The PDK used here is ASAP7 with modified .lib files: the timing, capacitance and power values were changed, while the .lef, .gds and wire RC files are unchanged. All results below are for the modified .lib, and differ from what the original PDK gives.

File: src/rtl/mips_cpu_mem_arbiter_if.sv
// rtl/mips_cpu_mem_arbiter_if.sv - CPU fetch/data request bus and unified memory bus
// The arbiter takes the slave view; the CPU-plus-memory environment takes the master view.
interface mips_cpu_mem_arbiter_if;
  logic        instr_req;
  logic [31:0] instr_address;
  logic [31:0] instr_readdata;
  logic        instr_valid;
  logic        data_read;
  logic        data_write;
  logic [31:0] data_address;
  logic [31:0] data_writedata;
  logic [31:0] data_readdata;
  logic        data_valid;
  logic        stall;
  logic [31:0] mem_address;
  logic        mem_read;
  logic        mem_write;
  logic [31:0] mem_writedata;
  logic [31:0] mem_readdata;

  modport slave (
    input  instr_req, instr_address, data_read, data_write, data_address, data_writedata,
           mem_readdata,
    output instr_readdata, instr_valid, data_readdata, data_valid, stall,
           mem_address, mem_read, mem_write, mem_writedata
  );

  modport master (
    output instr_req, instr_address, data_read, data_write, data_address, data_writedata,
           mem_readdata,
    input  instr_readdata, instr_valid, data_readdata, data_valid, stall,
           mem_address, mem_read, mem_write, mem_writedata
  );
endinterface

File: src/rtl/mips_cpu_mem_arbiter.sv
// rtl/mips_cpu_mem_arbiter.sv - single-port memory arbiter between CPU fetch and data sides
// Data side wins unless fetch has been passed over STARVE_LIMIT times in a row.
module mips_cpu_mem_arbiter #(
  parameter int          MEM_LATENCY  = 1,
  parameter int          STARVE_LIMIT = 4,
  parameter logic [31:0] RESET_VECTOR = 32'hBFC00000
) (
  input logic                   clk,
  input logic                   reset,
  input logic                   clk_enable,
  mips_cpu_mem_arbiter_if.slave bus
);
  localparam logic [2:0] LAT_LOAD   = 3'(MEM_LATENCY - 1);
  localparam logic [3:0] STARVE_MAX = 4'(STARVE_LIMIT);

  typedef enum logic [2:0] {IDLE, ISSUE_I, ISSUE_D, WAIT_I, WAIT_D, DONE_I, DONE_D} state_t;

  state_t      state, state_nx;
  logic [2:0]  lat_cnt, lat_nx;
  logic [3:0]  starve_cnt, starve_nx;
  logic        op_write, op_write_nx;
  logic [31:0] addr_q, addr_nx;
  logic [31:0] wdata_q, wdata_nx;
  logic [31:0] irdata_q, irdata_nx;
  logic [31:0] drdata_q, drdata_nx;
  logic        data_req, data_wins, instr_valid_w, data_valid_w;

  assign data_req  = bus.data_read | bus.data_write;
  assign data_wins = data_req & (~bus.instr_req | (starve_cnt < STARVE_MAX));

  always_ff @(posedge clk) begin
    if (!reset) begin
      state      <= IDLE;
      lat_cnt    <= '0;
      starve_cnt <= '0;
      op_write   <= 1'b0;
      addr_q     <= RESET_VECTOR;
      wdata_q    <= '0;
      irdata_q   <= '0;
      drdata_q   <= '0;
    end else if (clk_enable) begin
      state      <= state_nx;
      lat_cnt    <= lat_nx;
      starve_cnt <= starve_nx;
      op_write   <= op_write_nx;
      addr_q     <= addr_nx;
      wdata_q    <= wdata_nx;
      irdata_q   <= irdata_nx;
      drdata_q   <= drdata_nx;
    end
  end

  always_comb begin
    state_nx    = state;
    lat_nx      = lat_cnt;
    starve_nx   = starve_cnt;
    op_write_nx = op_write;
    addr_nx     = addr_q;
    wdata_nx    = wdata_q;
    irdata_nx   = irdata_q;
    drdata_nx   = drdata_q;
    case (state)
      IDLE: begin
        // Address and store word are latched at grant so a requester that drops early cannot disturb the access.
        if (data_wins) begin
          state_nx    = ISSUE_D;
          addr_nx     = bus.data_address;
          op_write_nx = bus.data_write;
          if (bus.data_write) wdata_nx = bus.data_writedata;
        end else if (bus.instr_req) begin
          state_nx = ISSUE_I;
          addr_nx  = bus.instr_address;
        end
      end
      ISSUE_I: begin
        lat_nx    = LAT_LOAD;
        starve_nx = '0;
        state_nx  = WAIT_I;
      end
      ISSUE_D: begin
        if (bus.instr_req) starve_nx = (starve_cnt == 4'hF) ? starve_cnt : starve_cnt + 4'd1;
        else               starve_nx = '0;
        lat_nx   = LAT_LOAD;
        state_nx = op_write ? DONE_D : WAIT_D;
      end
      WAIT_I: begin
        if (lat_cnt == 3'd0) begin
          irdata_nx = bus.mem_readdata;
          state_nx  = DONE_I;
        end else begin
          lat_nx = lat_cnt - 3'd1;
        end
      end
      WAIT_D: begin
        if (lat_cnt == 3'd0) begin
          drdata_nx = bus.mem_readdata;
          state_nx  = DONE_D;
        end else begin
          lat_nx = lat_cnt - 3'd1;
        end
      end
      default: state_nx = IDLE;
    endcase
  end

  assign instr_valid_w      = (state == DONE_I);
  assign data_valid_w       = (state == DONE_D);
  assign bus.instr_valid    = instr_valid_w;
  assign bus.data_valid     = data_valid_w;
  assign bus.instr_readdata = irdata_q;
  assign bus.data_readdata  = drdata_q;
  assign bus.mem_read       = (state == ISSUE_I) | ((state == ISSUE_D) & ~op_write);
  assign bus.mem_write      = (state == ISSUE_D) & op_write;
  assign bus.mem_address    = addr_q;
  assign bus.mem_writedata  = wdata_q;
  assign bus.stall          = reset & ((bus.instr_req & ~instr_valid_w) | (data_req & ~data_valid_w));
endmodule
File: src/flat_wrapper.sv
// flat-port wrapper written by rule: the top's interface ports become plain ports
module mips_cpu_mem_arbiter_flat 
#(
  parameter int          MEM_LATENCY  = 1,
  parameter int          STARVE_LIMIT = 4,
  parameter logic [31:0] RESET_VECTOR = 32'hBFC00000
)
  (clk, reset, clk_enable, bus_instr_req, bus_instr_address, bus_data_read, bus_data_write, bus_data_address, bus_data_writedata, bus_mem_readdata, bus_instr_readdata, bus_instr_valid, bus_data_readdata, bus_data_valid, bus_stall, bus_mem_address, bus_mem_read, bus_mem_write, bus_mem_writedata);
  mips_cpu_mem_arbiter_if bus_i ();
  input logic clk;
  input logic reset;
  input logic clk_enable;
  input wire logic [$bits(bus_i.instr_req)-1:0] bus_instr_req;
  input wire logic [$bits(bus_i.instr_address)-1:0] bus_instr_address;
  input wire logic [$bits(bus_i.data_read)-1:0] bus_data_read;
  input wire logic [$bits(bus_i.data_write)-1:0] bus_data_write;
  input wire logic [$bits(bus_i.data_address)-1:0] bus_data_address;
  input wire logic [$bits(bus_i.data_writedata)-1:0] bus_data_writedata;
  input wire logic [$bits(bus_i.mem_readdata)-1:0] bus_mem_readdata;
  output wire logic [$bits(bus_i.instr_readdata)-1:0] bus_instr_readdata;
  output wire logic [$bits(bus_i.instr_valid)-1:0] bus_instr_valid;
  output wire logic [$bits(bus_i.data_readdata)-1:0] bus_data_readdata;
  output wire logic [$bits(bus_i.data_valid)-1:0] bus_data_valid;
  output wire logic [$bits(bus_i.stall)-1:0] bus_stall;
  output wire logic [$bits(bus_i.mem_address)-1:0] bus_mem_address;
  output wire logic [$bits(bus_i.mem_read)-1:0] bus_mem_read;
  output wire logic [$bits(bus_i.mem_write)-1:0] bus_mem_write;
  output wire logic [$bits(bus_i.mem_writedata)-1:0] bus_mem_writedata;
  assign bus_i.instr_req = bus_instr_req;
  assign bus_i.instr_address = bus_instr_address;
  assign bus_i.data_read = bus_data_read;
  assign bus_i.data_write = bus_data_write;
  assign bus_i.data_address = bus_data_address;
  assign bus_i.data_writedata = bus_data_writedata;
  assign bus_i.mem_readdata = bus_mem_readdata;
  assign bus_instr_readdata = bus_i.instr_readdata;
  assign bus_instr_valid = bus_i.instr_valid;
  assign bus_data_readdata = bus_i.data_readdata;
  assign bus_data_valid = bus_i.data_valid;
  assign bus_stall = bus_i.stall;
  assign bus_mem_address = bus_i.mem_address;
  assign bus_mem_read = bus_i.mem_read;
  assign bus_mem_write = bus_i.mem_write;
  assign bus_mem_writedata = bus_i.mem_writedata;
  mips_cpu_mem_arbiter #(.MEM_LATENCY(MEM_LATENCY), .STARVE_LIMIT(STARVE_LIMIT), .RESET_VECTOR(RESET_VECTOR)) u_core (.clk(clk), .reset(reset), .clk_enable(clk_enable), .bus(bus_i));
endmodule
File: config.mk
export PLATFORM = asap7
export DESIGN_NAME = mips_cpu_mem_arbiter_flat
export DESIGN_NICKNAME = d
export VERILOG_FILES = /design/src/rtl/mips_cpu_mem_arbiter_if.sv /design/src/rtl/mips_cpu_mem_arbiter.sv /design/src/flat_wrapper.sv
export SDC_FILE = /design/constraint.sdc
export NUM_CORES = 1
export LEC_CHECK = 0
export BUFFER_PORTS_ARGS = -buffer_cell BUFx2_ASAP7_75t_R
export CORE_MARGIN = 0.5
export CORE_UTILIZATION = 47
export CORNER = TC
export DETAILED_ROUTE_END_ITERATION = 16
export PLACE_DENSITY = 0.83
export SLEW_MARGIN = 20
export SYNTH_ARGS = -nofsm -noshare
export SYNTH_HDL_FRONTEND = slang
export SYNTH_SLANG_ARGS = --single-unit
export TC_NLDM_LIB_FILES = /design/modified/asap7sc7p5t_AO_RVT_TT_nldm_211120.lib /design/modified/asap7sc7p5t_INVBUF_RVT_TT_nldm_220122.lib /design/modified/asap7sc7p5t_OA_RVT_TT_nldm_211120.lib /design/modified/asap7sc7p5t_SIMPLE_RVT_TT_nldm_211120.lib /design/modified/asap7sc7p5t_SEQ_RVT_TT_nldm_220123.lib
File: constraint.sdc
# times in ps, capacitances in fF
create_clock -name clk -period 132 [get_ports clk]
set_input_delay 19.8 -clock clk [delete_from_list [all_inputs] [get_ports clk]]
set_output_delay 19.8 -clock clk [all_outputs]
set_load 5 [all_outputs]
File: asap7_excerpts/config.mk
# Excerpt of asap7/config.mk
# A value set with ?= is a default, which the design's own settings replace.
export DONT_USE_CELLS          = *x1p*_ASAP7* *xp*_ASAP7*
export DONT_USE_CELLS          += SDF* ICG*
export IO_PLACER_H             ?= M4
export IO_PLACER_V             ?= M5
export PLACE_DENSITY ?= 0.60
export MIN_ROUTING_LAYER       ?= M2
export MIN_CLK_ROUTING_LAYER   ?= M4
export MAX_ROUTING_LAYER       ?= M7
File: asap7_excerpts/tech.lef
# Excerpt of asap7/lef/asap7_tech_1x_201209.lef
LAYER M1
  TYPE ROUTING ;
  DIRECTION VERTICAL ;
  PITCH 0.036 ;
  WIDTH 0.018 ;
END M1
LAYER M2
  TYPE ROUTING ;
  DIRECTION HORIZONTAL ;
  WIDTH 0.018 ;
  PITCH 0.045 0.036 ;
END M2
LAYER M3
  TYPE ROUTING ;
  DIRECTION VERTICAL ;
  PITCH 0.036 ;
  WIDTH 0.018 ;
END M3
LAYER M4
  TYPE ROUTING ;
  DIRECTION HORIZONTAL ;
  PITCH 0.048 ;
  WIDTH 0.024 ;
END M4
LAYER M5
  TYPE ROUTING ;
  DIRECTION VERTICAL ;
  PITCH 0.048 ;
  WIDTH 0.024 ;
END M5
LAYER M6
  TYPE ROUTING ;
  DIRECTION HORIZONTAL ;
  PITCH 0.064 ;
  WIDTH 0.032 ;
END M6
LAYER M7
  TYPE ROUTING ;
  DIRECTION VERTICAL ;
  PITCH 0.064 ;
  WIDTH 0.032 ;
  TYPE ROUTING ;
  DIRECTION VERTICAL ;
END M7
# Excerpt of asap7/lef/asap7sc7p5t_28_R_1x_220121a.lef
SITE asap7sc7p5t
  CLASS CORE ;
  SIZE 0.054 BY 0.270 ;
END asap7sc7p5t
File: asap7_excerpts/setRC.tcl
# Excerpt of asap7/setRC.tcl
# Resistance in kohm and capacitance in fF, per um of wire. Final timing uses extracted values instead.
set_layer_rc -layer M2 -resistance 4.62311E-02 -capacitance 1.84542E-01
set_layer_rc -layer M3 -resistance 3.63251E-02 -capacitance 1.53955E-01
set_layer_rc -layer M4 -resistance 2.03083E-02 -capacitance 1.89434E-01
set_layer_rc -layer M5 -resistance 1.93005E-02 -capacitance 1.71593E-01
set_layer_rc -layer M6 -resistance 1.18619E-02 -capacitance 1.76146E-01
set_layer_rc -layer M7 -resistance 1.25311E-02 -capacitance 1.47030E-01
set_wire_rc -signal -resistance 3.23151E-02 -capacitance 1.73323E-01
set_wire_rc -clock -resistance 5.13971E-02 -capacitance 1.44549E-01
File: asap7_excerpts/modified/cells.lib
/* modified .lib (not the original values) */
/* Excerpt of the modified library that the flow read. Cells: for some kinds of gate, the type with
   the most instances after synthesis of the first run. Some cells of the worst setup path after
   layout of the first run are included. Some of that path's arcs have their delay table, with only
   the index points near the path's slews and loads. Further tables are examples, with their first
   few index points only. Units and nominal conditions, the same in each file, are given once.
   Everything else is left out. */
/* /design/modified/asap7sc7p5t_AO_RVT_TT_nldm_211120.lib (modified) */
library (asap7sc7p5t_AO_RVT_TT_nldm_211120) {
  delay_model : table_lookup;
  capacitive_load_unit (1,ff);
  leakage_power_unit : "1pW";
  time_unit : "1ps";
  voltage_unit : "1V";
  nom_voltage : 0.7;
  lu_table_template (delay_template_7x7_x1) {
    variable_1 : input_net_transition;
    variable_2 : total_output_net_capacitance;
  }
  cell (AO21x1_ASAP7_75t_R) {
    area : 0.08748;
    leakage_power () {
      value : 165.013;
    }
    pin (Y) {
      direction : output;
      function : "(A1 * A2) + (B)";
      timing () {
        related_pin : "A1";
        timing_sense : positive_unate;
        timing_type : combinational;
        cell_rise (delay_template_7x7_x1) {
          index_1 ("5, 10");
          index_2 ("0.72, 1.44");
          values ( \
            "9.59224, 11.475", \
            "10.2296, 12.1114" \
          );
        }
      }
    }
    pin (A1) {
      direction : input;
      capacitance : 0.467061;
    }
    pin (A2) {
      direction : input;
      capacitance : 0.478817;
    }
    pin (B) {
      direction : input;
      capacitance : 0.479419;
    }
  }
}
/* /design/modified/asap7sc7p5t_INVBUF_RVT_TT_nldm_220122.lib (modified) */
library (asap7sc7p5t_INVBUF_RVT_TT_nldm_211120) {
  lu_table_template (delay_template_7x7_x1) {
    variable_1 : input_net_transition;
    variable_2 : total_output_net_capacitance;
  }
  power_lut_template (power_template_7x7_x1) {
    variable_1 : input_transition_time;
    variable_2 : total_output_net_capacitance;
  }
  cell (BUFx2_ASAP7_75t_R) {
    area : 0.0729;
    leakage_power () {
      value : 184.175;
    }
    pin (Y) {
      direction : output;
      function : "A";
      internal_power () {
        related_pin : "A";
        rise_power (power_template_7x7_x1) {
          index_1 ("5, 10");
          index_2 ("1.44, 2.88, 5.76");
          values ( \
            "0.166841, 0.17482, 0.182025", \
            "0.163342, 0.170658, 0.178817" \
          );
        }
      }
    }
    pin (A) {
      direction : input;
      capacitance : 0.45948;
    }
  }
  cell (BUFx3_ASAP7_75t_R) {
    area : 0.08748;
    pin (Y) {
      direction : output;
      function : "A";
      timing () {
        related_pin : "A";
        timing_sense : positive_unate;
        timing_type : combinational;
        cell_rise (delay_template_7x7_x1) {
          index_1 ("5, 10, 20");
          index_2 ("1.44, 2.88");
          values ( \
            "10.5818, 12.2427", \
            "11.8045, 13.4571", \
            "14.0755, 15.7117" \
          );
        }
      }
    }
    pin (A) {
      direction : input;
      capacitance : 0.541447;
    }
  }
  cell (BUFx6f_ASAP7_75t_R) {
    area : 0.1458;
    pin (Y) {
      direction : output;
      function : "A";
      timing () {
        related_pin : "A";
        timing_sense : positive_unate;
        timing_type : combinational;
        cell_fall (delay_template_7x7_x1) {
          index_1 ("5, 10, 20");
          index_2 ("2.88, 5.76, 11.52");
          values ( \
            "10.9405, 12.492, 15.0862", \
            "12.2032, 13.756, 16.3555", \
            "14.6697, 16.2004, 18.8002" \
          );
        }
      }
    }
    pin (A) {
      direction : input;
      capacitance : 1.03447;
    }
  }
  cell (INVx1_ASAP7_75t_R) {
    area : 0.04374;
    leakage_power () {
      value : 79.2961;
    }
    pin (Y) {
      direction : output;
      function : "!A";
      timing () {
        related_pin : "A";
        timing_sense : negative_unate;
        timing_type : combinational;
        cell_rise (delay_template_7x7_x1) {
          index_1 ("10, 20");
          index_2 ("0.72, 1.44, 2.88");
          values ( \
            "5.3936, 7.20186, 10.734", \
            "7.18778, 9.46653, 13.1221" \
          );
        }
      }
    }
    pin (A) {
      direction : input;
      capacitance : 0.526939;
    }
  }
}
/* /design/modified/asap7sc7p5t_OA_RVT_TT_nldm_211120.lib (modified) */
library (asap7sc7p5t_OA_RVT_TT_nldm_211120) {
  lu_table_template (delay_template_7x7_x1) {
    variable_1 : input_net_transition;
    variable_2 : total_output_net_capacitance;
  }
  power_lut_template (power_template_7x7_x1) {
    variable_1 : input_transition_time;
    variable_2 : total_output_net_capacitance;
  }
  cell (OA211x2_ASAP7_75t_R) {
    area : 0.11664;
    leakage_power () {
      value : 326.399;
    }
    pin (Y) {
      direction : output;
      function : "(A1 * B * C) + (A2 * B * C)";
      internal_power () {
        related_pin : "C";
        when : "(!A1 * A2 * B)";
        rise_power (power_template_7x7_x1) {
          index_1 ("5, 10");
          index_2 ("1.44, 2.88, 5.76");
          values ( \
            "0.20617, 0.212942, 0.221594", \
            "0.20401, 0.210935, 0.220182" \
          );
        }
      }
    }
    pin (A1) {
      direction : input;
      capacitance : 0.429521;
    }
    pin (A2) {
      direction : input;
      capacitance : 0.454879;
    }
    pin (B) {
      direction : input;
      capacitance : 0.346555;
    }
    pin (C) {
      direction : input;
      capacitance : 0.35592;
    }
  }
  cell (OA21x2_ASAP7_75t_R) {
    area : 0.10206;
    pin (Y) {
      direction : output;
      function : "(A1 * B) + (A2 * B)";
      timing () {
        related_pin : "A1";
        timing_sense : positive_unate;
        timing_type : combinational;
        cell_fall (delay_template_7x7_x1) {
          index_1 ("5, 10, 20");
          index_2 ("1.44, 2.88");
          values ( \
            "14.7926, 16.9543", \
            "15.5724, 17.728", \
            "17.137, 19.2901" \
          );
        }
      }
    }
    pin (A1) {
      direction : input;
      capacitance : 0.488122;
    }
    pin (A2) {
      direction : input;
      capacitance : 0.514704;
    }
    pin (B) {
      direction : input;
      capacitance : 0.503936;
    }
  }
}
/* /design/modified/asap7sc7p5t_SIMPLE_RVT_TT_nldm_211120.lib (modified) */
library (asap7sc7p5t_SIMPLE_RVT_TT_nldm_211120) {
  lu_table_template (delay_template_7x7_x1) {
    variable_1 : input_net_transition;
    variable_2 : total_output_net_capacitance;
  }
  cell (AND2x2_ASAP7_75t_R) {
    area : 0.08748;
    leakage_power () {
      value : 247.147;
    }
    pin (Y) {
      direction : output;
      function : "(A * B)";
    }
    pin (A) {
      direction : input;
      capacitance : 0.488159;
    }
    pin (B) {
      direction : input;
      capacitance : 0.531585;
    }
  }
  cell (AND3x4_ASAP7_75t_R) {
    area : 0.20412;
    pin (Y) {
      direction : output;
      function : "(A * B * C)";
      timing () {
        related_pin : "C";
        timing_sense : positive_unate;
        timing_type : combinational;
        cell_rise (delay_template_7x7_x1) {
          index_1 ("5, 10");
          index_2 ("2.88, 5.76");
          values ( \
            "23.224, 26.7305", \
            "24.2341, 27.7478" \
          );
        }
      }
    }
    pin (A) {
      direction : input;
      capacitance : 1.00486;
    }
    pin (B) {
      direction : input;
      capacitance : 0.962371;
    }
    pin (C) {
      direction : input;
      capacitance : 0.994639;
    }
  }
  cell (NAND2x1_ASAP7_75t_R) {
    area : 0.08748;
    leakage_power () {
      value : 240.862;
    }
    pin (Y) {
      direction : output;
      function : "(!A) + (!B)";
      timing () {
        related_pin : "A";
        timing_sense : negative_unate;
        timing_type : combinational;
        cell_rise (delay_template_7x7_x1) {
          index_1 ("5, 10");
          index_2 ("0.72, 1.44");
          values ( \
            "7.78283, 10.006", \
            "9.06937, 11.3655" \
          );
        }
      }
    }
    pin (A) {
      direction : input;
      capacitance : 0.940674;
    }
    pin (B) {
      direction : input;
      capacitance : 0.940814;
    }
  }
  cell (NOR2x1_ASAP7_75t_R) {
    area : 0.08748;
    leakage_power () {
      value : 144.431;
    }
    pin (Y) {
      direction : output;
      function : "(!A * !B)";
      timing () {
        related_pin : "A";
        timing_sense : negative_unate;
        timing_type : combinational;
        cell_fall (delay_template_7x7_x1) {
          index_1 ("5, 10");
          index_2 ("0.72, 1.44");
          values ( \
            "8.0395, 10.2741", \
            "9.53625, 11.7839" \
          );
        }
      }
    }
    pin (A) {
      direction : input;
      capacitance : 0.961306;
    }
    pin (B) {
      direction : input;
      capacitance : 0.976493;
    }
  }
  cell (OR2x2_ASAP7_75t_R) {
    area : 0.08748;
    leakage_power () {
      value : 378.469;
    }
    pin (Y) {
      direction : output;
      function : "(A) + (B)";
      timing () {
        related_pin : "A";
        timing_sense : positive_unate;
        timing_type : combinational;
        cell_rise (delay_template_7x7_x1) {
          index_1 ("5, 10, 20");
          index_2 ("1.44, 2.88, 5.76");
          values ( \
            "11.5879, 13.7008, 17.4807", \
            "12.6928, 14.8157, 18.5973", \
            "14.8018, 16.8973, 20.6773" \
          );
        }
      }
    }
    pin (A) {
      direction : input;
      capacitance : 0.420575;
    }
    pin (B) {
      direction : input;
      capacitance : 0.432234;
    }
  }
  cell (XNOR2x1_ASAP7_75t_R) {
    area : 0.17496;
    leakage_power () {
      value : 362.463;
    }
    pin (Y) {
      direction : output;
      function : "(A * B) + (!A * !B)";
      timing () {
        related_pin : "A";
        timing_sense : positive_unate;
        timing_type : combinational;
        when : "B";
        cell_rise (delay_template_7x7_x1) {
          index_1 ("5, 10");
          index_2 ("0.72, 1.44, 2.88");
          values ( \
            "16.9637, 18.876, 21.9275", \
            "18.227, 20.0553, 23.1768" \
          );
        }
      }
    }
    pin (A) {
      direction : input;
      capacitance : 1.15487;
    }
    pin (B) {
      direction : input;
      capacitance : 1.15243;
    }
  }
}
/* /design/modified/asap7sc7p5t_SEQ_RVT_TT_nldm_220123.lib (modified) */
library (asap7sc7p5t_SEQ_RVT_TT_nldm_220123) {
  lu_table_template (delay_template_7x7) {
    variable_1 : input_net_transition;
    variable_2 : total_output_net_capacitance;
  }
  power_lut_template (passive_power_template_7x1) {
    variable_1 : input_transition_time;
  }
  cell (DFFHQNx1_ASAP7_75t_R) {
    area : 0.2916;
    leakage_power () {
      value : 459.474;
    }
    pin (QN) {
      direction : output;
      function : "IQN";
      timing () {
        related_pin : "CLK";
        timing_sense : non_unate;
        timing_type : rising_edge;
        cell_fall (delay_template_7x7) {
          index_1 ("5, 10");
          index_2 ("0.72, 1.44");
          values ( \
            "25.422, 28.3523", \
            "26.3958, 29.3252" \
          );
        }
      }
    }
    pin (CLK) {
      direction : input;
      capacitance : 0.417768;
      internal_power () {
        when : "(!D * !QN)";
        fall_power (passive_power_template_7x1) {
          index_1 ("5, 10");
          values ( \
            "0.717296, 0.713006" \
          );
        }
      }
    }
    pin (D) {
      direction : input;
      capacitance : 0.491763;
    }
    ff (IQN,IQNN) {
      clocked_on : "CLK";
      next_state : "!D";
    }
  }
}
Results with the modified .lib:
# ---- Word-level counts from Yosys, hierarchy flattened
# Cells that the tools add are included.
dict set report totals {
  memories 0
  ram_bits 0
  in_bits 134
  wordCells 65
  reg_bits 139
  latch_bits 0
  romBits 0
  out_inout_bits 133
}
dict set report op_classes {
  mux 13
  order_cmp 1
  n_addsub 2
  bitwise_logic 14
  div_mod_pow 0
  n_mul 0
  eq_ne 12
  reduce_logical 15
  shift 0
}
# cell n
set ops {}
lappend ops {{two-way mux 32 bit} 2}
lappend ops {{AND reduction 3 bit} 6}
lappend ops {{two-way mux 3 bit} 5}
lappend ops {{one-hot mux 3 bit (5 select lines)} 1}
lappend ops {{equality test 3 bit (second input constant)} 3}
lappend ops {{two-way mux 4 bit} 2}
lappend ops {{one-hot mux 4 bit (2 select lines)} 1}
lappend ops {{AND reduction 4 bit} 2}
lappend ops {{bitwise AND 1 bit} 6}
lappend ops {{equality test 3 x 2 -> 1 bit (second input constant)} 2}
lappend ops {{zero test 3 bit} 2}
lappend ops {{one-hot mux 3 bit (2 select lines)} 1}
lappend ops {{nonzero test 2 bit} 3}
lappend ops {{adder 4 x 1 -> 4 bit (second input constant)} 1}
lappend ops {{equality test 4 bit (second input constant)} 1}
lappend ops {{less-than comparator 4 x 3 -> 1 bit (second input constant)} 1}
lappend ops {{inequality test 2 x 1 -> 1 bit (second input constant)} 2}
lappend ops {{NOT 1 bit} 4}
lappend ops {{bitwise OR 1 bit} 4}
lappend ops {{OR reduction 2 bit} 2}
lappend ops {{equality test 3 x 1 -> 1 bit (second input constant)} 1}
lappend ops {{inequality test 3 x 2 -> 1 bit (second input constant)} 1}
lappend ops {{inequality test 3 bit (second input constant)} 1}
lappend ops {{subtractor 3 x 1 -> 3 bit (second input constant)} 1}
lappend ops {{other kinds (2)} 2}

# ---- Depth between registers and ports, before layout
# Gate-level depths: netlist of the first run.
dict set report depth {
  word_depth 5
  depth_mapped 8
  ltp_nobuf 5
}

# ---- Worst setup path after synthesis of the first run
# OpenSTA, ideal clock, no wires.
dict set report synth_timing {
  path_type {flip-flop to flip-flop}
  startpoint {reg u_core.starve_cnt[2]}
  endpoint {reg u_core.wdata_q[17] (netlist: u_core.bus.mem_writedata[17])}
  path_buffers 3
  stages_incl_launch_ff 9
  synth_period_minus_slack_ps 152.7
  setup_slack_ps -20.7
  t_arrival_ps 147.1
  setup_ps 5.6
  cell_sequence {DFFHQNx1 > AND2x2 > OAI21x1 > OR4x1 > BUFx6f > BUFx6f > NAND2x1 > OA211x2 > BUFx3}
}
dict set report synth_via {
  elab_chain_cells 4
}
# item line_no
set synth_rtl {}
lappend synth_rtl {{start, declared} mips_cpu_mem_arbiter.sv:20} ;# logic [3:0] starve_cnt, starve_nx;
lappend synth_rtl {{start signal, assigned} mips_cpu_mem_arbiter.sv:44} ;# starve_cnt <= starve_nx;
lappend synth_rtl {{less-than comparator 4 x 3 -> 1 bit} mips_cpu_mem_arbiter.sv:29} ;# assign data_wins = data_req & (~bus.instr_req | (starve_cnt < STARVE_MAX));
lappend synth_rtl {{bitwise OR 1 bit} mips_cpu_mem_arbiter.sv:29}
lappend synth_rtl {{bitwise AND 1 bit} mips_cpu_mem_arbiter.sv:29}
lappend synth_rtl {{AND reduction 4 bit (no line)} n/a}
lappend synth_rtl {{end signal, assigned} mips_cpu_mem_arbiter.sv:47} ;# wdata_q <= wdata_nx;
lappend synth_rtl {{end, declared} mips_cpu_mem_arbiter.sv:23} ;# logic [31:0] wdata_q, wdata_nx;
# No other way between the ends.
# A chain may end at the register's enable or synchronous reset.

# ---- Final worst setup path of the first run
dict set report layout_timing {
  startpoint {reg u_core.state[2]}
  endpoint {out bus_stall}
}
dict set report layout_via {
  elab_chain_cells 5
}
# item line_no
set layout_rtl {}
lappend layout_rtl {{start, declared} mips_cpu_mem_arbiter.sv:18} ;# state_t state, state_nx;
lappend layout_rtl {{start signal, assigned} mips_cpu_mem_arbiter.sv:42} ;# state <= state_nx;
lappend layout_rtl {{equality test 3 bit, on equally long branches} {mips_cpu_mem_arbiter.sv:106, mips_cpu_mem_arbiter.sv:107}}
lappend layout_rtl {{NOT 1 bit} mips_cpu_mem_arbiter.sv:116} ;# assign bus.stall = reset & ((bus.instr_req & ~instr_valid_w) | (data_req & ~data_valid_w));
lappend layout_rtl {{bitwise AND 1 bit} mips_cpu_mem_arbiter.sv:116}
lappend layout_rtl {{bitwise OR 1 bit *} mips_cpu_mem_arbiter.sv:116}
lappend layout_rtl {{bitwise AND 1 bit *} mips_cpu_mem_arbiter.sv:116}
lappend layout_rtl {{end, declared} flat_wrapper.sv:24} ;# output wire logic [$bits(bus_i.stall)-1:0] bus_stall;
# Mark *: on every way between the ends. The rest lies on a longest branch, timed or not.

# ---- Use of the excerpt's cells after synthesis of the first run
# cell n total_area_um2
set synth_cells_by_type {}
lappend synth_cells_by_type {INVx1 140 6.124}
lappend synth_cells_by_type {DFFHQNx1 139 40.532}
lappend synth_cells_by_type {BUFx2 137 9.987}
lappend synth_cells_by_type {OA211x2 124 14.463}
lappend synth_cells_by_type {NAND2x1 105 9.185}
lappend synth_cells_by_type {AO21x1 51 4.461}
lappend synth_cells_by_type {BUFx3 30 2.624}
lappend synth_cells_by_type {AND2x2 29 2.537}
lappend synth_cells_by_type {OA21x2 12 1.225}
lappend synth_cells_by_type {OR2x2 12 1.050}
lappend synth_cells_by_type {BUFx6f 7 1.021}
lappend synth_cells_by_type {NOR2x1 6 0.525}
lappend synth_cells_by_type {XNOR2x1 1 0.175}
lappend synth_cells_by_type {{types not in the excerpt (13)} 63 6.590}
lappend synth_cells_by_type {total 856 100.500}

# ---- Worst setup path after layout of the first run, arc by arc
# With extracted wires. A load is pins plus wire; the timer also models wire resistance, so a delay can differ from the table's value at that load.
dict set report layout_path_start {
  path_type {flip-flop to output port}
  launch_clk_at_ps 50.5
}
# cell pins edges input_wire_delay_ps input_slew_ps load_fF cell_delay_ps
set layout_path_arcs {}
lappend layout_path_arcs {DFFHQNx1 CLK->QN rise->fall 0.0 9.0 1.23 28.2}
lappend layout_path_arcs {INVx1 A->Y fall->rise 0.1 12.9 1.26 7.3}
lappend layout_path_arcs {BUFx3 A->Y rise->rise 0.1 9.2 2.62 12.8}
lappend layout_path_arcs {AND3x4 C->Y rise->rise 0.5 8.7 1.62 22.4}
lappend layout_path_arcs {NOR2x1 A->Y rise->fall 0.1 9.5 0.50 8.7}
lappend layout_path_arcs {OA21x2 A1->Y fall->fall 0.0 8.3 1.23 15.0}
lappend layout_path_arcs {BUFx6f A->Y fall->fall 0.1 6.5 5.52 12.4}
dict set report layout_capture {
  t_arrival_ps 158.9
  required_time_ps 112.2
  setup_slack_ps -46.7
}

Results with the modified .lib:
==> run metrics, run 1 <==
Synth area leaders=DFFHQNx1 (40%), OA211x2 (14%), BUFx2 (9.9%); most frequent cells in the layout=BUFx2 (425), INVx1 (139), DFFHQNx1 (139); biggest fanout along the worst timing path=2; Final ANT Viol Nets=0; core region area=roughly 210 um^2; flop-to-flop setup slack=-35 ps; crit end category=output pin; Clk Latency, worst-skew pair=51 ps; M2 WL=905 um; worst-margin pin slew=approximately 59 ps; GRT Residual Overflow=0; die area=between 200 and 250 um^2; CTS tree=done; final setup vio count=145; cts bufs inserted=17; Max Cap Violations=0; DR WL M4=331 um; total power per unit cell area=roughly 26000 mW/mm^2; P&R area growth vs syn=52.3%; M3 WL post-DR=between 1 and 1.5 mm; Vias=8979; WHS=3.60 ps; Synth Flop Type=DFFHQNx1; row cnt=54; crit path launch type=register; ant diodes=0; adder-cell share of the synthesized area=0; synthesized flop and latch total=about 140; xor/xnor share of the synthesized area=0.00174; vias in the first global route=8107; Util after Layout=0.720; Tot Pwr=around 0.0040 W; failing checks=negative setup slack; Iter 0 DRT Violations=around 150; Post-Syn Nets=about 1000; Die X-Extent=15.6 um; setup ws final=-46.7 ps; Worst-path clk slew=roughly 9.8 ps; DRT Wirelength=around 2.7 mm; # IOs=between 200 and 300; Synth warnings=1; all-layer global routing usage=0.118; first-pass GRT wire length=3.80 mm; sequential area share after synthesis=0.403; largest net degree at the start of global routing=around 70; clock tree sinks=~140; Final Hold Vio Count=0; DRC=0; final worst path period need=about 180 ps; compound-cell area share of the yosys netlist=0.228; Yosys top cell area share=0.403; post-synthesis simple-gate area fraction=0.164; Max clock buf depth=2; Static Leak=between 200 and 300 nW; Via density=6.35; routed len/inst=around 1.9 um; Hold Path Class=in -> reg; drt pass-1 iters=4; Peak VDD IR=between 10 and 15 mV; port bufs=around 270; Relative slew margins=0.815; Detailed Place HPWL=roughly 1.5 mm; FMAX=5600 MHz; worst-case clock skew=~2.8 ps; Placer Congestion=around 0.55; most common cell after layout, fill and taps aside=BUFx2; worst path arrival time=approximately 160 ps; Yosys cell types=26; Yosys top cell by area=DFFHQNx1; clock root buffer=BUFx4; main combinational cell family by area after synthesis=compound AO/OA/AOI/OAI gates; Worst EP required=112 ps; Cells after Synth=856; Mapped Area=about 100 um^2; Crit Path Class=reg -> out; initial cell density of the core=0.473; status=finished with violations; Max Transition Viols Final=0; Nets=roughly 1400; FFs w/ async S/R, synth=0; htree depth=4; RSZ-0062 raised after global routing=yes; Avg Inst Size Synth=about 0.12 um^2; Die Y=roughly 16 um; ratio of cells with drive above 1 in the final layout=0.682; fin crit share=1.35
## final cells by class
type                       instances  area (um^2)
fill                             804         59.5
timing repair buffer             600         52.1
multi-input combinational        397         44.5
sequential                       139         40.5
inverter                         141         6.25
clock buffer                      26         5.96
tap                              108         3.15
clock inverter                     4        0.539
## through the flow
stage / cells / setup slack [ps] / area [um^2] / setup TNS (ps)
2_1_floorplan: 856 / -18.2 / 108 / -1727
3_3_place_gp: 1099 / -9.98 / 118 / -916
5_1_grt: 1415 / -53.3 / 153 / -3275
6_report: 1415 / -46.7 / 153 / -2739
4_1_cts: 1318 / -47.7 / 144 / -2559
3_5_place_dp: 1099 / -13.0 / 118 / -1097
## critical path: stages (launching register included)
cell      delay [ps]
DFFHQNx1          28
INVx1              7
BUFx3             13
AND3x4            22
NOR2x1             9
OA21x2            15
BUFx6f            12
## cell families (layout without fill, tap and decap cells)
logic type,count (synthesis),in the layout
buffers and inverters,320,771
AOI/OAI and AO/OA,210,210
and+or+nand+nor,186,186
DFF,139,139
xor gates and xnor gates,1,1
## cell usage after synthesis (10+ instances only)
| cell | count |
|---|---|
| OAI21x1 | 11 |
| AND3x1 | 22 |
| DFFHQNx1 | 139 |
| BUFx2 | 137 |
| AND2x2 | 29 |
| NAND2x1 | 105 |
| BUFx3 | 30 |
| AOI21x1 | 10 |
| OA211x2 | 124 |
| OR2x2 | 12 |
| AO21x1 | 51 |
| INVx1 | 140 |
| OA21x2 | 12 |
## metal layers
layer	share of wire	vias to the layer above	track usage
M3	0.51	685	0.238
M5	0.031	0	0.0282
M2	0.33	4663	0.256
M7	0	-	0
M4	0.12	122	0.0532
M6	0	0	0
M1	-	3509	-
## path summary, 6_finish.rpt
path / start / end / cells after the start
hold reg to reg: u_core.lat_cnt[2] / u_core.lat_cnt[2] / 2
hold / removal: bus_mem_readdata[20] / u_core.bus.instr_readdata[20] / 3
setup reg to reg: u_core.state[0] / u_core.bus.mem_address[18] / 9
setup / recovery: u_core.state[2] / bus_stall / 6
## sequential cells by signal, summed over array words and instances, names as in the netlist
| register | cells |
|---|---|
| u_core.lat_cnt | 3 |
| u_core.starve_cnt | 4 |
| u_core.state | 3 |
| u_core.bus.data_readdata | 32 |
| u_core.bus.instr_readdata | 32 |
| u_core.op_write | 1 |
| u_core.bus.mem_writedata | 32 |
| u_core.bus.mem_address | 32 |
## power breakdown
group | internal (W) | total (W) | switching, W
combinational | 0.000483 | 0.000873 | 0.000390
sequential | 0.00171 | 0.00174 | 0.0000345
clock | 0.000926 | 0.00139 | 0.000461
## timing repair
item / in CTS / in global routing
gates resized for setup: 96 / 36
setup buffers: 30 / 66
pin swaps: 29 / 19
hold buffers: 142 / 34
endpoints found under the hold margin: 129 / 47
cloned: 18 / 2
endpoints found under the setup margin: 144 / 212
Note: power is estimated with default switching activity, not from simulation.
==> run 2, diff against run 1 <==
--- a/config.mk
+++ b/config.mk
@@ -7,10 +7,10 @@
 export LEC_CHECK = 0
 export BUFFER_PORTS_ARGS = -buffer_cell BUFx2_ASAP7_75t_R
 export CORE_MARGIN = 0.5
-export CORE_UTILIZATION = 47
+export CORE_UTILIZATION = 35
 export CORNER = TC
 export DETAILED_ROUTE_END_ITERATION = 16
-export PLACE_DENSITY = 0.83
+export PLACE_DENSITY = 0.66
 export SLEW_MARGIN = 20
 export SYNTH_ARGS = -nofsm -noshare
 export SYNTH_HDL_FRONTEND = slang
Results with the modified .lib:
==> run metrics, run 2 (synthesis gave the netlist of run 1 again) <==
status=finished with violations; failing checks=negative setup slack; htree depth=4 (unchanged); final worst path period need=180 ps (+1.10 ps); first-pass GRT wire length=3.88 mm (+2.1%); die area=322 um^2 (+32%); cts bufs inserted=17 (unchanged); Max Cap Violations=0 (unchanged); CTS tree=done; Max clock buf depth=2 (unchanged); clock root buffer=BUFx4; Detailed Place HPWL=1.56 mm (+5.9%); Vias=9101 (+1.4%); most frequent cells in the layout=BUFx2 (412), BUFx3 (140), DFFHQNx1 (139); GRT Residual Overflow=0 (unchanged); Nets=1471 (+2.9%); RSZ-0062 raised after global routing=yes; all-layer global routing usage=0.0917 (-0.0263); Die X-Extent=17.9 um (+15%); worst-case clock skew=4.56 ps (+1.74 ps); DR WL M4=305 um (-7.9%); FMAX=5560 MHz (-0.61%); final setup TNS=-3915 ps (-1176 ps); Worst-path clk slew=11 ps (+2 ps); setup ws final=-47.8 ps (-1.10 ps); clock tree sinks=139 (unchanged); M3 WL post-DR=1.31 mm (-5.7%); Relative slew margins=0.819 (+0.00355); Via density=6.17 (-2.7%); DRT Wirelength=2.71 mm (-0.18%); most common cell after layout, fill and taps aside=BUFx2; Clk Latency, worst-skew pair=53 ps (+2 ps); fin crit share=1.36 (+0.00834); Iter 0 DRT Violations=139 (-4.1%); Util after Layout=0.569 (-0.151); Final ANT Viol Nets=0 (unchanged); Die Y=17.9 um (+15%); Final Hold Vio Count=0 (unchanged); row cnt=62 (+15%); Layout fillers=1203 (+50%); crit path launch type=register; P&R area growth vs syn=60.3%; Worst EP required=112 ps (about the same); crit end category=output pin; ant diodes=0 (unchanged); Static Leak=318 nW (+7.3%); Placer Congestion=0.545 (-0.95%); Crit Path Class=reg -> out; biggest fanout along the worst timing path=3 (+1); ratio of cells with drive above 1 in the final layout=0.700 (+0.0183); M2 WL=1.01 mm (+12%); worst-margin pin slew=58.0 ps (-1.14 ps); worst path arrival time=160 ps (about the same); total power per unit cell area=24800 mW/mm^2 (-5.0%); drt pass-1 iters=4 (unchanged); Max Transition Viols Final=0 (unchanged); largest net degree at the start of global routing=53 (-26%); vias in the first global route=8383 (+3.4%); routed len/inst=1.84 um (-4.2%); Peak VDD IR=7.84 mV (-38%); initial cell density of the core=0.355 (-0.118); DRC=0 (unchanged); final setup vio count=144 (-0.69%); # IOs=267 (unchanged); port bufs=266 (unchanged); Hold Path Class=in -> reg; core region area=283 um^2 (+33%)
run 2: changes by cell type in the layout (fill, tap and decap cells not counted), sizes merged:
cell / previous run / this run
BUF: 626 / 661
CKINVDC: 1 / 6
INV: 144 / 146
OA21: 12 / 13
run 2: worst max-delay path, stage by stage (launching register included):
cell and delay [ps]:
DFFHQNx1 31, INVx2 8, BUFx6f 11, AND3x4 21
NOR2x1 8, OA21x2 15, BUFx6f 12
run 2: layer usage:
metal | vias to the layer above | global-route usage | part of all wire
M6 | 0 | 0 | 0
M5 | 0 | 0.0228 | 0.028
M3 | 616 | 0.173 | 0.48
M7 | - | 0 | 0
M1 | 3594 | - | -
M2 | 4768 | 0.212 | 0.37
M4 | 123 | 0.0424 | 0.11
run 2: worst paths after layout:
path / to / start / slack (ps) / cells after the start
hold reg to reg: u_core.op_write / u_core.op_write / 36 / 2
setup / recovery: bus_stall / u_core.state[2] / -48 / 6
setup reg to reg: u_core.state[1] / u_core.state[1] / -36 / 8
hold / removal: u_core.op_write / reset / 2 / 4
run 2: report_power, final:
group          total (W)  switching [W]  internal, W
clock            0.00134       0.000549     0.000791
sequential       0.00174      0.0000333      0.00171
combinational   0.000924       0.000397     0.000527
run 2: per-stage QoR:
| step | total power (W) | instances | worst slack (ps) | cell area [um^2] | hold slack, ps |
|---|---|---|---|---|---|
| 3_5_place_dp | 0.00244 | 1133 | -18.0 | 121 | 35.4 |
| 4_1_cts | 0.00389 | 1392 | -49.8 | 149 | 0.0696 |
| 5_1_grt | 0.00409 | 1474 | -55.1 | 161 | 0.0742 |
| 6_report | 0.00400 | 1474 | -47.8 | 161 | 1.92 |
| 2_1_floorplan | 0.00233 | 856 | -18.2 | 108 | 23.5 |
| 3_3_place_gp | 0.00244 | 1133 | -15.0 | 121 | 35.4 |
run 2: area by class of cell:
type / count / area [um^2] / share of cell area
sequential: 139 / 40.5 / 0.252
timing repair buffer: 640 / 58.0 / 0.360
inverter: 141 / 6.28 / 0.0390
clock buffer: 21 / 4.80 / 0.0298
tap: 124 / 3.62 / 0.0224
clock inverter: 11 / 2.42 / 0.0150
multi-input combinational: 398 / 45.4 / 0.282
run 2: what timing repair did:
action | CTS | global route
hold endpoints to repair | 128 | 15
resized for setup | 76 | 127
setup buffers | 40 | 68
endpoints found under the setup margin | 168 | 217
gates cloned | 12 | 8
hold buffers | 175 | 14
pin swaps | 8 | 59
==> run 3, diff against run 2 <==
--- a/config.mk
+++ b/config.mk
@@ -9,6 +9,7 @@
 export CORE_MARGIN = 0.5
 export CORE_UTILIZATION = 35
 export CORNER = TC
+export CTS_BUF_LIST = BUFx4_ASAP7_75t_R BUFx8_ASAP7_75t_R
 export DETAILED_ROUTE_END_ITERATION = 16
 export PLACE_DENSITY = 0.66
 export SLEW_MARGIN = 20
Results with the modified .lib:
==> run metrics, run 3 (synthesis gave the netlist of run 1 again) <==
final worst path period need=177 ps (-2.96 ps); clock root buffer=BUFx4; Relative slew margins=0.804 (-0.0149); status=finished with violations; switching share of power=0.260 (+0.0155); Logic pwr share=0.241 (+0.010); Cell Chain, Critical Path=INVx2 -> BUFx6f -> AND3x4 -> NOR2x1 -> OA21x2 -> BUFx6f; Flop pwr share=0.479 (+0.045); most common cell after layout, fill and taps aside=BUFx2; total power per unit cell area=23600 mW/mm^2 (-4.8%); worst-case clock skew=3.83 ps (-0.732 ps); cell repeated most along the worst path=BUFx6f; Vias=8635 (-5.1%); crit path launch type=register; CP max-delay cell=DFFHQNx1; Nets=1406 (-4.4%); Max clock buf depth=2 (unchanged); setup ws final=-44.8 ps (+2.96 ps); cts bufs inserted=17 (unchanged); Placer Congestion=0.545 (unchanged); # IOs=267 (unchanged); ratio of cells with drive above 1 in the final layout=0.685 (-0.0152); Crit Path Class=reg -> out; vias in the first global route=7793 (-7.0%); htree depth=4 (unchanged); worst path arrival time=157 ps (-3 ps); row cnt=62 (unchanged); Worst EP required=112 ps (about the same); final setup vio count=144 (unchanged); final setup TNS=-3844 ps (+71.7 ps); FMAX=5660 MHz (+1.7%); Reg area=40.5 um^2 (unchanged); core region area=283 um^2 (unchanged); placed cells=1133 (unchanged); DRC=0 (unchanged); Die X-Extent=17.9 um (unchanged); Hold Path Class=in -> reg; DR WL M4=291 um (-4.6%); hold path depth=3 (-1); Via density=6.13 (-0.74%); Max Transition Viols Final=0 (unchanged); Static Leak=299 nW (-6.0%); worst-margin pin slew=62.8 ps (+4.77 ps); fin cells=1409 (-4.4%); Iter 0 DRT Violations=145 (+4.3%); initial cell density of the core=0.355 (unchanged); ant diodes=0 (unchanged); clock power share=0.280 (-0.055); biggest fanout along the worst timing path=3 (unchanged); Worst Path Buf+Inv=3 (unchanged); Multi-input gate area=45.5 um^2 (+0.29%); CTS tree=done; Stages on worst setup path=6 (unchanged); die area=322 um^2 (unchanged); M2 WL=975 um (-3.8%); drt pass-1 iters=4 (unchanged); first-pass GRT wire length=3.62 mm (-6.5%); max incr delay on CP=31 ps (about the same); M3 WL post-DR=1.20 mm (-8.5%); Layout fillers=1254 (+4.2%); routed len/inst=1.80 um (-2.1%); Clk Latency, worst-skew pair=49 ps (-3 ps); DRT Wirelength=2.54 mm (-6.4%); Int Power=0.00268 W (-11%); Final Hold Vio Count=0 (unchanged); Worst R2R Path Depth=8 (unchanged); crit end category=output pin; flop-to-flop setup slack=-35 ps (about the same); RSZ-0062 raised after global routing=yes; port bufs=266 (unchanged); Worst-path clk slew=13 ps (+2 ps); P&R area growth vs syn=52.6%; Peak VDD IR=6.90 mV (-12%); Final ANT Viol Nets=0 (unchanged); clock tree sinks=139 (unchanged); most frequent cells in the layout=BUFx2 (385), DFFHQNx1 (139), INVx1 (138); failing checks=negative setup slack; all-layer global routing usage=0.0858 (-0.00590); GRT Residual Overflow=0 (unchanged); delay-heaviest family, CP=buffers and inverters; P_sw=0.000944 W (-3.7%); fin crit share=1.34 (-0.0224); Max Cap Violations=0 (unchanged); Die Y=17.9 um (unchanged); Detailed Place HPWL=1.56 mm (unchanged); largest net degree at the start of global routing=53 (unchanged)
[run 3: per-layer routing]
metal,up-vias,track usage,share of wire
M1,3465,-,-
M3,614,0.157,0.47
M4,124,0.0405,0.11
M5,0,0.0229,0.027
M7,-,0,0
M2,4432,0.202,0.38
M6,0,0,0
[run 3: power by group through the flow]
stage	combinational (W)	sequential, W	clock [W]
detailed placement	0.000659	0.00178	0
global route	0.000905	0.00174	0.00107
global placement	0.000657	0.00178	0
CTS	0.000755	0.00174	0.00103
finish	0.000873	0.00174	0.00102
floorplan	0.000557	0.00178	0
[run 3: worst paths after layout]
check | startpoint | endpoint
setup / recovery | u_core.state[2] | bus_stall
hold / removal | bus_mem_readdata[14] | u_core.bus.data_readdata[14]
setup reg to reg | u_core.state[1] | u_core.state[1]
hold reg to reg | u_core.op_write | u_core.op_write
[run 3: area by class of cell]
cell class                      instances  area share
Timing Repair Buffer                  575       0.337
Multi-Input combinational cell        398       0.297
Sequential cell                       139       0.264
Inverter                              141      0.0408
Tap cell                              124      0.0236
Clock buffer                           18      0.0201
Clock inverter                         14      0.0175
[run 3: worst min-delay path: stages]
cell and delay [ps]:
BUFx2 10, BUFx2 12, OA211x2 18
[run 3: timing repair]
item	in CTS	in global routing
gates cloned	7	12
resized for setup	63	121
pin swaps	9	44
endpoints found under the setup margin	140	204
hold buffers	104	49
endpoints found under the hold margin	117	55
setup buffers	13	66
[run 3: stage by stage]
stage | cell area, um^2 | setup slack [ps] | power (W) | hold WS [ps] | utilization
6_report | 153 | -44.8 | 0.00363 | 3.57 | 0.542
4_1_cts | 139 | -47.0 | 0.00353 | 0.0883 | 0.490
2_1_floorplan | 108 | -18.2 | 0.00233 | 23.5 | -
3_3_place_gp | 121 | -15.0 | 0.00244 | 35.4 | 0.426
5_1_grt | 153 | -52.4 | 0.00371 | -0.0446 | 0.542
3_5_place_dp | 121 | -18.0 | 0.00244 | 35.4 | 0.426
